--- src/rtl/max_index_arbiter.sv ---
// max_index_arbiter
// Pipelined N-input maximum-value arbiter. Returns the index of the eligible
// input holding the largest unsigned value; ties go to the lowest index.
// One tournament level per pipeline stage, valid/ready on both sides.
//
// Parameters:
//   N      number of inputs (>= 2, need not be a power of two)
//   W      width of each unsigned input value
//   IDX_W  index width, derived from N (leave at default)
//
// Ports:
//   clk        rising-edge clock
//   rst_n      asynchronous active-low reset
//   in_valid   input vector valid
//   in_ready   block accepts a vector this cycle (= not stalled)
//   in_data    entry i at in_data[i*W +: W]
//   in_en      per-entry eligibility
//   out_valid  result valid
//   out_ready  consumer accepts the result
//   out_idx    winning index (0 when out_none)
//   out_none   no entry was eligible
//   out_value  winning value (0 when out_none), only with ARB_VALUE_OUT_EN
//
// Build option: define ARB_VALUE_OUT_EN to add the out_value port.

module max_index_arbiter #(
    parameter int N     = 16,
    parameter int W     = 8,
    parameter int IDX_W = $clog2(N)
) (
    input  logic             clk,
    input  logic             rst_n,
    input  logic             in_valid,
    output logic             in_ready,
    input  logic [N*W-1:0]   in_data,
    input  logic [N-1:0]     in_en,
    output logic             out_valid,
    input  logic             out_ready,
    output logic [IDX_W-1:0] out_idx,
    output logic             out_none
`ifdef ARB_VALUE_OUT_EN
    ,
    output logic [W-1:0]     out_value
`endif
);

    localparam int          L = IDX_W;
    localparam int unsigned P = 1 << L;

    typedef struct packed {
        logic             en;
        logic [W-1:0]     val;
        logic [IDX_W-1:0] idx;
    } cand_t;

    // Tree in heap order: node j has children 2j (lower indices) and 2j+1.
    // Nodes P..2P-1 are the leaves (input i is node P+i), node 1 is the root.
    // Registered internal nodes live in node_q[2..P-1]; the root is stored
    // directly in the output registers.
    cand_t       leaf   [P];
    cand_t       node_q [P];
    logic [L:1]  vld_q;
    logic        stall;

    logic             root_en;
    logic [IDX_W-1:0] root_idx;
`ifdef ARB_VALUE_OUT_EN
    logic [W-1:0]     root_val;
`endif

    assign stall     = out_valid & ~out_ready;
    assign in_ready  = ~stall;
    assign out_valid = vld_q[L];

    function automatic cand_t pick(input cand_t l, input cand_t r);
        cand_t w;
        w    = (r.en && (!l.en || (r.val > l.val))) ? r : l;
        w.en = l.en | r.en;
        return w;
    endfunction

    function automatic cand_t child(input int unsigned j);
        return (j >= P) ? leaf[j - P] : node_q[j];
    endfunction

    // Valid bit feeding stage s (stage 1 is fed by the input port).
    function automatic logic src_vld(input int unsigned s);
        return (s == 1) ? in_valid : vld_q[s - 1];
    endfunction

    always_comb begin
        for (int unsigned i = 0; i < P; i++) begin
            leaf[i]     = '0;
            leaf[i].idx = IDX_W'(i);
            if (i < N) begin
                leaf[i].en  = in_en[i];
                leaf[i].val = in_data[i*W +: W];
            end
        end
    end

    always_comb begin
        cand_t w;
        w        = pick(child(2), child(3));
        root_en  = w.en;
        root_idx = w.idx;
`ifdef ARB_VALUE_OUT_EN
        root_val = w.val;
`endif
    end

    // Stage s = L - depth. Each stage only loads when its source is valid, so
    // input data is sampled solely on a transfer and bubbles leave data as is.
    always_ff @(posedge clk or negedge rst_n) begin
        if (!rst_n) begin
            vld_q    <= '0;
            for (int unsigned j = 0; j < P; j++) begin
                node_q[j] <= '0;
            end
            out_idx  <= '0;
            out_none <= 1'b0;
`ifdef ARB_VALUE_OUT_EN
            out_value <= '0;
`endif
        end else if (!stall) begin
            vld_q[1] <= in_valid;
            for (int unsigned s = 2; s <= L; s++) begin
                vld_q[s] <= vld_q[s - 1];
            end
            for (int unsigned d = 1; d < L; d++) begin
                if (src_vld(L - d)) begin
                    for (int unsigned j = (1 << d); j < (2 << d); j++) begin
                        node_q[j] <= pick(child(2 * j), child(2 * j + 1));
                    end
                end
            end
            if (src_vld(L)) begin
                out_none <= ~root_en;
                out_idx  <= root_en ? root_idx : '0;
`ifdef ARB_VALUE_OUT_EN
                out_value <= root_en ? root_val : '0;
`endif
            end
        end
    end

endmodule

--- config.mk ---
export PLATFORM = asap7
export DESIGN_NAME = max_index_arbiter
export DESIGN_NICKNAME = d
export VERILOG_FILES = /design/src/rtl/max_index_arbiter.sv
export SDC_FILE = /design/constraint.sdc
export NUM_CORES = 1
export LEC_CHECK = 0
export BUFFER_PORTS_ARGS = -buffer_cell BUFx2_ASAP7_75t_R
export CAP_MARGIN = 20
export CORE_MARGIN = 1.5
export CORE_UTILIZATION = 38
export CORNER = BC
export CTS_BUF_LIST = BUFx16f_ASAP7_75t_R
export DETAILED_ROUTE_END_ITERATION = 7
export GPL_ROUTABILITY_DRIVEN = 0
export SLEW_MARGIN = 20
export SYNTH_ARGS = -nofsm -noshare
export SYNTH_HDL_FRONTEND = slang
export SYNTH_SLANG_ARGS = --single-unit
--- constraint.sdc ---
# times in ps, capacitances in fF
create_clock -name clk -period 250 [get_ports clk]
set_input_delay 25 -clock clk [delete_from_list [all_inputs] [get_ports clk]]
set_output_delay 25 -clock clk [all_outputs]
set_load 0.5 [all_outputs]
[Word level (Yosys, flattened, before mapping)]
Index checks and enable logic that the tools add are counted.
Word-level totals
  flip-flop bits (word level): 191
  input bits: 148
Cells by class
  mux-type cells: 16
  bitwise logic cells: 19
  reduce and logical (&&, ||, !) cells: 49
  magnitude comparators: 15
Operators by type and width (number)
  12-bit two-way mux: 14
  8-bit greater-than comparator: 15
  1-bit logical AND: 15
  1-bit zero test: 15
  1-bit logical OR: 15
  1-bit OR: 15
  4-bit two-way mux: 2
  2-bit AND reduction: 4
  1-bit NOT: 3
  1-bit AND: 1

[Depth between registers and ports, before layout]
Gate-level depths: netlist of run 1.
  word-level depth: 5
  gate-level depth with buffers: 8
  mapped depth without buffers: 6

[Worst setup path after synthesis of run 1]
OpenSTA, ideal clock, no wires.
  path type: register -> register
  start: reg node_q[128] (netlist bit)
  end: reg node_q[156] (netlist bit)
  period minus slack after synthesis: 217.7 ps
  arrival: 202.9 ps
  path slack: 32.3 ps
  stages on the path, launching flop included: 8
  buffers on the path: 1
  cell sequence: DFFASRHQNx1 XNOR2x2 AND4x1 INVx1 AO221x1 BUFx6f AOI21x1 OA211x2
On the way
  word-level cells in the longest chain between the ends: 4
Ends and longest elaborated chain
  from (decl): RTL line 61  | cand_t node_q [P];
  from (signal, indexed assignment): RTL line 133  | node_q[j] <= pick(child(2 * j), child(2 * j + 1));
  8-bit greater-than comparator: RTL line 77  | w = (r.en && (!l.en || (r.val > l.val))) ? r : l;
  1-bit logical OR: RTL line 77
  1-bit logical AND: RTL line 77
  12-bit two-way mux: RTL line 77
Every way passes these cells.
A chain may end at the register's enable or synchronous reset.

[Worst setup path in the final report of run 1]
  start: reg vld_q[4] (netlist bit)
  end: reg node_q[91] (netlist bit)
On the way
  word-level cells in the longest chain between the ends: 3
Ends and longest elaborated chain
  from (decl): RTL line 62  | logic [L:1] vld_q;
  from (signal, indexed assignment): RTL line 128  | vld_q[s] <= vld_q[s - 1];
  1-bit AND: RTL line 71  | assign stall = out_valid & ~out_ready;
  1-bit NOT (no line)
  2-bit AND reduction (no line)
Every way passes these cells.

==> results of run 1 <==
## cell families after synthesis
group           count (synthesis)  share of synthesized area (%)
fa+ha+maj                      18                          1.164
other cells                     1                        0.02155
simple gates                  560                          25.44
compound gates                410                          26.49
xor+xnor                      113                          8.929
buf+inv                       300                          8.074
flops                         160                          29.88
## area by class of cell
class                           count  share of cell area (%)
Multi-Input combinational cell   1101                   54.38
Sequential cell                   160                   26.19
Timing Repair Buffer              220                   7.498
Inverter                          207                   3.916
Tie cell                          160                   3.022
Clock buffer                       17                   2.354
Tap cell                          170                   2.140
Clock inverter                     14                  0.5036
## worst reg2reg max path: cells and delay by family, from the launching register on
family	cells	stage delay [ps]
flops	1	48
compound gates	2	111
buf+inv	2	39
simple gates	2	47
## final timing paths
check	start	end	slack [ps]	cells after the start
worst max-delay path	vld_q[4]$_DFFE_PN0N_	node_q[91]$_DFFE_PN0P_	-0.6	6
worst min-delay path	in_en[0]	node_q[103]$_DFFE_PN0P_	6	3
worst max register to register	vld_q[4]$_DFFE_PN0N_	node_q[91]$_DFFE_PN0P_	-0.6	6
worst min register to register	node_q[171]$_DFFE_PN0P_	node_q[171]$_DFFE_PN0P_	39	1
max in group asynchronous	rst_n	node_q[56]$_DFFE_PN0P_	189	4
min in group asynchronous	rst_n	node_q[148]$_DFFE_PN0P_	16	4
## power breakdown
group,internal [mW],switching [mW]
Sequential,1.46,0.387
Clock,0.643,0.433
Combinational,1.70,1.55
Total,3.81,2.37
## state kept, by name, summed over array words and instances, names as in the netlist
name and cells:
node_q 151, out_idx 4, out_none 1, vld_q 4
## what timing repair did
action | in CTS | in global routing
setup buffers | 0 | 0
hold buffers | 20 | 0
setup endpoints to repair | 0 | 1
hold endpoints to repair | 35 | 0
## layout by cell type (no fill, tap or decap), types with 37 or more instances in the layout
cell type and n:
NAND2x1 93, AO211x2 62, TIEHIx1 160, AO21x1 72, OA211x2 77, DFFASRHQNx1 160
OR3x1 236, BUFx2 173, AND3x1 102, XOR2x2 55, OR4x1 72, XNOR2x2 58
INVx1 208, OAI21x1 37, OA21x2 81
## layer usage
metal	vias up	track usage (%)	wire length (um)
M3	822	15.23	2122
M5	0	1.957	130
M2	8729	21.07	2039
M7	-	0	0
M1	6029	-	-
M4	102	1.740	342
M6	0	0	0
==> flow_metrics.tcl, run 1 <==
set metrics [dict create \
    dp_slack_ps 23.76 \
    die_y_um 26.11 \
    drt_iter0_markers 351 \
    slowest_stage "OA211x2" \
    synth-seq-cells 160 \
    final_util_pct 43.77 \
    holdWs_ps 5.858 \
    crit_family "compound AO/OA/AOI/OAI gates" \
    wl_per_cell_um 2.262 \
    viasPerCell 7.653 \
    vias 15680 \
    total_power_mw 6.180 \
    netlist_instances 1562 \
    ys_seq_area_share_pct 29.88 \
    relSlewSlack_pct 49.13 \
    cts_tree "done" \
    multi_input_area_um2 125.9 \
    cts.path.max_buffers 2 \
    critPathCaptureType "flip-flop" \
    grt_setup_unrepaired "false" \
    maxSlewViolCount 0 \
    drtPass1Iterations 4 \
    fin_crit_sh_pct 100.2 \
    ys_types 39 \
    core_um2 529.2 \
    worstHoldPathType "input pin to flip-flop" \
    worstPathCellList "NOR2x2, INVx2, AND2x2, BUFx6f, OA211x2, AO21x2" \
    synth_largest_area_cell "DFFASRHQNx1" \
    worstSkewPairLatency_ps 50 \
    area_delta_synth_final_pct 14.11 \
    cts_sinks 160 \
    cts_inserted_buffers 17 \
    final_nets 2015 \
    htree_levels 4 \
    yosys_warnings 1 \
    status "finished, violations left" \
    port_buffers 154 \
    hold_violations 0 \
    placed_cells 1998 \
    fin_ws_ps -0.5803 \
    cp.required_ps 292 \
    synthTopCellsByCount "236 x OR3x1, 206 x INVx1, 160 x DFFASRHQNx1, 102 x AND3x1, 93 x NAND2x1" \
    totalNegativeSetupSlack_ps -0.5803 \
    syn_area_um2 203.0 \
    yosys.area.top_type_share_pct 29.88 \
    die_x_um 26.11 \
    synthTopCellsByArea "DFFASRHQNx1 30%, OR3x1 10%, AO211x2 7.1%, XNOR2x2 4.6%, INVx1 4.4%" \
    yosysMostFrequentCell "OR3x1" \
    grtUsageTotal_pct 8.169 \
    root_buffer "BUFx16f" \
    grt.overflow.total 0 \
    setup_viol 1 \
    row_count 85 \
    worst_pin_slew_ps 162.8 \
    io_pins 155 \
    violations "setup timing" \
    drive_above_1_share_pct 33.05 \
    diodes 0 \
    finalCriticalPeriod_ps 250.6 \
    cp_slowest_stage_delay_ps 55 \
    dp.final_hpwl_um 3606 \
    ant_nets 0 \
    seq_area_um2 60.65 \
    grt_pass1_vias 14360 \
    placed_cell_area_um2 223.5 \
    p_per_area_mw_per_mm2 26680 \
    wirelength_um 4635 \
    leakage_nw 132.7 \
    vdd_ir_drop_max_mv 10.71 \
    fin_worst_skew_ps 6.589 \
    fill_cells 2706 \
    die_area_um2 681.8 \
    synth-main-ff-cell "DFFASRHQNx1" \
    grt_max_degree 61 \
    ctsResizeCount 0 \
    critPathBufInv 2 \
    grt_pass1_wl_um 7388 \
    post_layout_nonfiller_instances 2049 \
    syn_avg_cell_area_um2 0.1299 \
    async_flop_share_pct 100.0 \
    drc 0 \
    start_util_pct 38.36 \
    cp.arrival_ps 292 \
    maxCapViolCount 0 \
    max_freq_ghz 3.991 \
    path_class "flip-flop to flip-flop" \
    postLayoutCellArea_um2 231.6 \
    path_max_fanout 48 \
    path_clk_slew_ps 10 \
    start_kind "flip-flop" \
]
(Power assumes the default switching activity.)
==> run 2, diff against run 1 <==
- CORE_ASPECT_RATIO: default -> 1.4
- CORE_UTILIZATION: 38 -> 53
- PLACE_DENSITY: default -> 0.74
- SLEW_MARGIN: 20 -> default
==> run 2 against run 1 <==
Utilization is 17 points higher. Total power decreased by 1.1%. Largest power group unchanged. Non-clock buffer count fell by 12. Design area fell by 0.53%. Via count fell by 1.6%. Routed wire length down 8.7%. The run now ends clean.
==> flow_metrics.tcl, run 2 (synthesis gave the netlist of run 1 again) <==
set metrics [dict create \
    status "completed" \
    wirelength_um 4233 \
    cp.arrival_ps 260 \
    start_util_pct 53.52 \
    drtPass1Iterations 4 \
    relSlewSlack_pct 49.69 \
    grtUsageTotal_pct 9.868 \
    totalNegativeSetupSlack_ps 0 \
    io_pins 155 \
    grt_pass1_vias 14340 \
    top_register "node_q" \
    max_freq_ghz 4.341 \
    worst_pin_slew_ps 161.0 \
    path_class "flip-flop to flip-flop" \
    grt.overflow.total 0 \
    start_kind "flip-flop" \
    die_x_um 19.54 \
    vias 15430 \
    p_per_area_mw_per_mm2 26520 \
    crit_family "compound AO/OA/AOI/OAI gates" \
    htree_levels 4 \
    worstHoldPathType "input pin to flip-flop" \
    ctsHoldBuffers 0 \
    worstPathCellList "XNOR2x2, AND4x1, INVx1, AO221x1, AOI21x1, OA211x2" \
    total_power_mw 6.109 \
    fill_cells 2008 \
    wl_per_cell_um 2.080 \
    final_util_pct 60.75 \
    p_int_mw 3.793 \
    final_common_cell "OR3x1" \
    post-cts-setup-buffers 0 \
    path_max_fanout 10 \
    worstSkewPairLatency_ps 49 \
    dp_slack_ps 25.36 \
    switchingPower_mw 2.316 \
    finalCriticalPeriod_ps 230.4 \
    cp.required_ps 279 \
    cts_inserted_buffers 17 \
    grt_pass1_wl_um 6801 \
    p_seq_share_pct 30.0 \
    maxCapViolCount 0 \
    sw_frac_of_total_pct 37.91 \
    most-common-layout-cells "236 x OR3x1, 208 x INVx1, 160 x DFFASRHQNx1, 160 x TIEHIx1, 154 x BUFx2" \
    drt_iter0_markers 366 \
    grt_max_degree 57 \
    die_area_um2 511.0 \
    dp.final_hpwl_um 3384 \
    fin_crit_sh_pct 92.15 \
    die_y_um 26.16 \
    drive_above_1_share_pct 32.55 \
    largest_reg_flops 151 \
    ant_nets 0 \
    cts_sinks 160 \
    hold_violations 0 \
    clkPwrFrac_pct 17.0 \
    ctsResizeCount 0 \
    diodes 0 \
    leakage_nw 132.2 \
    viasPerCell 7.583 \
    largestRegisters "node_q (151), out_idx (4), vld_q (4)" \
    port_buffers 154 \
    grt_setup_unrepaired "false" \
    maxSlewViolCount 0 \
    critPathBufInv 1 \
    drc 0 \
    fin_worst_skew_ps 7.243 \
    critPathCaptureType "flip-flop" \
    root_buffer "BUFx16f" \
    fin_ws_ps 19.63 \
    final_nets 2003 \
    vdd_ir_drop_max_mv 14.47 \
    cts_tree "done" \
    setup_viol 0 \
    slowest_stage "DFFASRHQNx1" \
    path_clk_slew_ps 10 \
    core_um2 379.2 \
    cts.path.max_buffers 2 \
    cp_slowest_stage_delay_ps 53 \
    area_delta_synth_final_pct 13.51 \
    row_count 85 \
    combPwrFrac_pct 53.1 \
]
-- run 2: cell types whose count changed in the layout (fill, tap and decap cells not counted) --
cell,before,now
INVx2,7,8
CKINVDCx5p33,1,0
BUFx3,36,43
INVx3,2,3
INVx4,3,0
BUFx2,173,154
-- run 2: worst paths after layout --
check / slack (ps) / to / from / cells past startpoint
setup / recovery: 20 / node_q[180]$_DFFE_PN0P_ / node_q[153]$_DFFE_PN0P_ / 6
hold / removal: 6 / node_q[51]$_DFFE_PN0P_ / in_en[8] / 3
setup reg to reg: 20 / node_q[180]$_DFFE_PN0P_ / node_q[153]$_DFFE_PN0P_ / 6
hold reg to reg: 40 / out_idx[3]$_DFFE_PN0P_ / out_idx[3]$_DFFE_PN0P_ / 1
max in group asynchronous: 153 / node_q[23]$_DFFE_PN0P_ / rst_n / 3
min in group asynchronous: 7 / node_q[98]$_DFFE_PN0P_ / rst_n / 2
-- run 2: metal layers --
metal,vias up,share of wire (%),routed length (um),global-route usage [%]
M1,6003,-,-,-
M2,8496,36,1519,21.23
M3,828,53,2243,21.72
M4,104,7.6,323,2.115
M5,0,3.5,148,2.651
M6,0,0,0,0
M7,-,0,0,0
-- run 2: through the flow --
step | area [um2] | instances | hold WS (ps)
after floorplan | 209.9 | 1721 | 8.097
after global placement | 224.1 | 2005 | 38.87
after detailed placement | 224.1 | 2005 | 39.43
after CTS | 230.3 | 2034 | 0.3788
after global routing | 230.4 | 2035 | 4.537
final | 230.4 | 2035 | 6.318
-- run 2: cell type report --
cell class                 count  area, um2  share of cell area [%]
timing repair buffer         208      16.59                   7.202
clock inverter                12     0.7144                  0.3101
inverter                     207      9.069                   3.936
tie                          160      6.998                   3.038
tap                          170      4.957                   2.152
sequential                   160      60.65                   26.33
multi-input combinational   1101      125.9                   54.67
clock buffer                  17      5.453                   2.367
-- run 2: worst min-delay path, delay by kind of cell --
family / cells / cell delay [ps]
AO/OA/AOI/OAI: 1 / 12
AND/OR/NAND/NOR: 1 / 19
buffers and inverters: 1 / 12
-- run 2: power by group through the flow --
| stage | Sequential, mW | Clock, mW | Combinational, mW |
|---|---|---|---|
| finish | 1.83 | 1.04 | 3.24 |
| global route | 1.85 | 1.07 | 3.38 |
| CTS | 1.83 | 1.04 | 3.24 |
| detailed placement | 1.85 | 0 | 3.23 |
| global placement | 1.84 | 0 | 3.20 |
| floorplan | 1.80 | 0 | 2.84 |
==> run 3, diff against run 2 <==
- BUFFER_PORTS_ARGS: -buffer_cell BUFx2_ASAP7_75t_R -> -buffer_cell BUFx4_ASAP7_75t_R
==> run 3 against run 2 <==
Total power increased by 1.1%. Via count decreased by 1.1%. Clock-buffer cell count unchanged. Critical path type unchanged. Critical endpoint is now node_q[91]$_DFFE_PN0P_. Largest cell class unchanged.
==> flow_metrics.tcl, run 3 (synthesis gave the netlist of run 1 again) <==
set metrics [dict create \
    row_count 85 \
    path_clk_slew_ps 10 \
    hold_violations 0 \
    post_layout_nonfiller_instances 2030 \
    worst_r2r_startpoint "vld_q[4]$_DFFE_PN0N_" \
    area_delta_synth_final_pct 15.47 \
    worstHoldPathType "input pin to asynchronous set/reset pin" \
    wl_per_cell_um 2.111 \
    cts_tree "done" \
    maxSlewViolCount 0 \
    p_per_area_mw_per_mm2 26350 \
    start_kind "flip-flop" \
    totalNegativeSetupSlack_ps 0 \
    cp.required_ps 290 \
    rrSetupSlack_ps 8 \
    setup_viol 0 \
    die_area_um2 511.0 \
    grt.overflow.total 0 \
    cp.arrival_ps 282 \
    grt_setup_unrepaired "false" \
    diodes 0 \
    multi_input_area_um2 125.9 \
    critPathCaptureType "flip-flop" \
    relSlewSlack_pct 51.81 \
    reg2reg_depth 6 \
    grt_pass1_wl_um 6825 \
    wirelength_um 4285 \
    total_power_mw 6.176 \
    final_nets 1996 \
    drc 0 \
    core_um2 379.2 \
    die_x_um 19.54 \
    ctsHoldBuffers 0 \
    drive_above_1_share_pct 32.42 \
    root_buffer "BUFx16f" \
    ctsResizeCount 0 \
    dp.final_hpwl_um 3415 \
    worst_pin_slew_ps 154.2 \
    port_buffers 154 \
    largest_reg_flops 151 \
    io_pins 155 \
    vias 15260 \
    fill_cells 2010 \
    fin_worst_skew_ps 5.982 \
    status "completed" \
    drtPass1Iterations 4 \
    largestRegisters "node_q (151), out_idx (4), vld_q (4)" \
    top_register "node_q" \
    fin_crit_sh_pct 96.69 \
    worstSkewPairLatency_ps 49 \
    grtUsageTotal_pct 9.951 \
    cts_sinks 160 \
    grt_max_degree 56 \
    post-cts-setup-buffers 0 \
    most-common-layout-cells "236 x OR3x1, 207 x INVx1, 160 x DFFASRHQNx1, 160 x TIEHIx1, 154 x BUFx4" \
    max_freq_ghz 4.137 \
    placed_cells 1999 \
    leakage_nw 136.9 \
    viasPerCell 7.516 \
    cts_inserted_buffers 17 \
    path_class "flip-flop to flip-flop" \
    die_y_um 26.16 \
    ant_nets 0 \
    grt_pass1_vias 14120 \
    finalCriticalPeriod_ps 241.7 \
    start_util_pct 53.52 \
    drt_iter0_markers 390 \
    seq_area_um2 60.65 \
    final_common_cell "OR3x1" \
    vdd_ir_drop_max_mv 15.39 \
    cts.path.max_buffers 2 \
    maxCapViolCount 0 \
    path_max_fanout 48 \
    htree_levels 4 \
    timing.rr.end "node_q[91]$_DFFE_PN0P_" \
]
## run 3: layout make-up
cell class / count / area share (%)
clock inverter: 14 / 0.3982
tap: 170 / 2.115
timing repair buffer: 201 / 8.685
clock buffer: 17 / 2.327
tie: 160 / 2.986
inverter: 207 / 3.870
multi-input combinational: 1101 / 53.74
sequential: 160 / 25.88
## run 3: how the worst max path moves through the flow
stage / start / end
6_report: vld_q[4]$_DFFE_PN0N_ / node_q[91]$_DFFE_PN0P_
5_1_grt: vld_q[4]$_DFFE_PN0N_ / node_q[91]$_DFFE_PN0P_
4_1_cts: node_q[49]$_DFFE_PN0P_ / node_q[127]$_DFFE_PN0P_
3_5_place_dp: node_q[109]$_DFFE_PN0P_ / node_q[156]$_DFFE_PN0P_
3_3_place_gp: node_q[153]$_DFFE_PN0P_ / node_q[179]$_DFFE_PN0P_
2_1_floorplan: node_q[128]$_DFFE_PN0P_ / node_q[156]$_DFFE_PN0P_
## run 3: through the flow
stage               setup WS (ps)  instance area, um2  hold WS [ps]  util [%]
floorplan                   32.28               209.9         8.097         -
finish                      8.278               234.4         2.669     61.80
detailed placement          26.82               228.0         39.12     60.12
global placement            30.10               228.0         38.99     60.12
global route                12.12               234.4         2.879     61.80
CTS                         21.39               234.4        0.8088     61.80
## run 3: critical path, cell delays in order, from the launching register on
cell and delay [ps]:
DFFASRHQNx1 48, NOR2x2 18, INVx2 19, AND2x2 24, BUFx6f 18, OA211x2 55, AO21x2 19
## run 3: routing by layer
layer	part of all wire [%]	routed length (um)	track usage, %
M5	3.5	150	2.800
M6	0	0	0
M4	7.5	322	1.918
M3	53	2289	22.16
M2	36	1522	21.17
M7	0	0	0
## run 3: power breakdown
group          switching [mW]  internal (mW)  leakage (nW)  total (mW)
Combinational            1.55           1.73           111        3.27
Clock                   0.419          0.642          6.13        1.06
Sequential              0.380           1.46          19.6        1.84
Total                    2.34           3.83           137        6.18
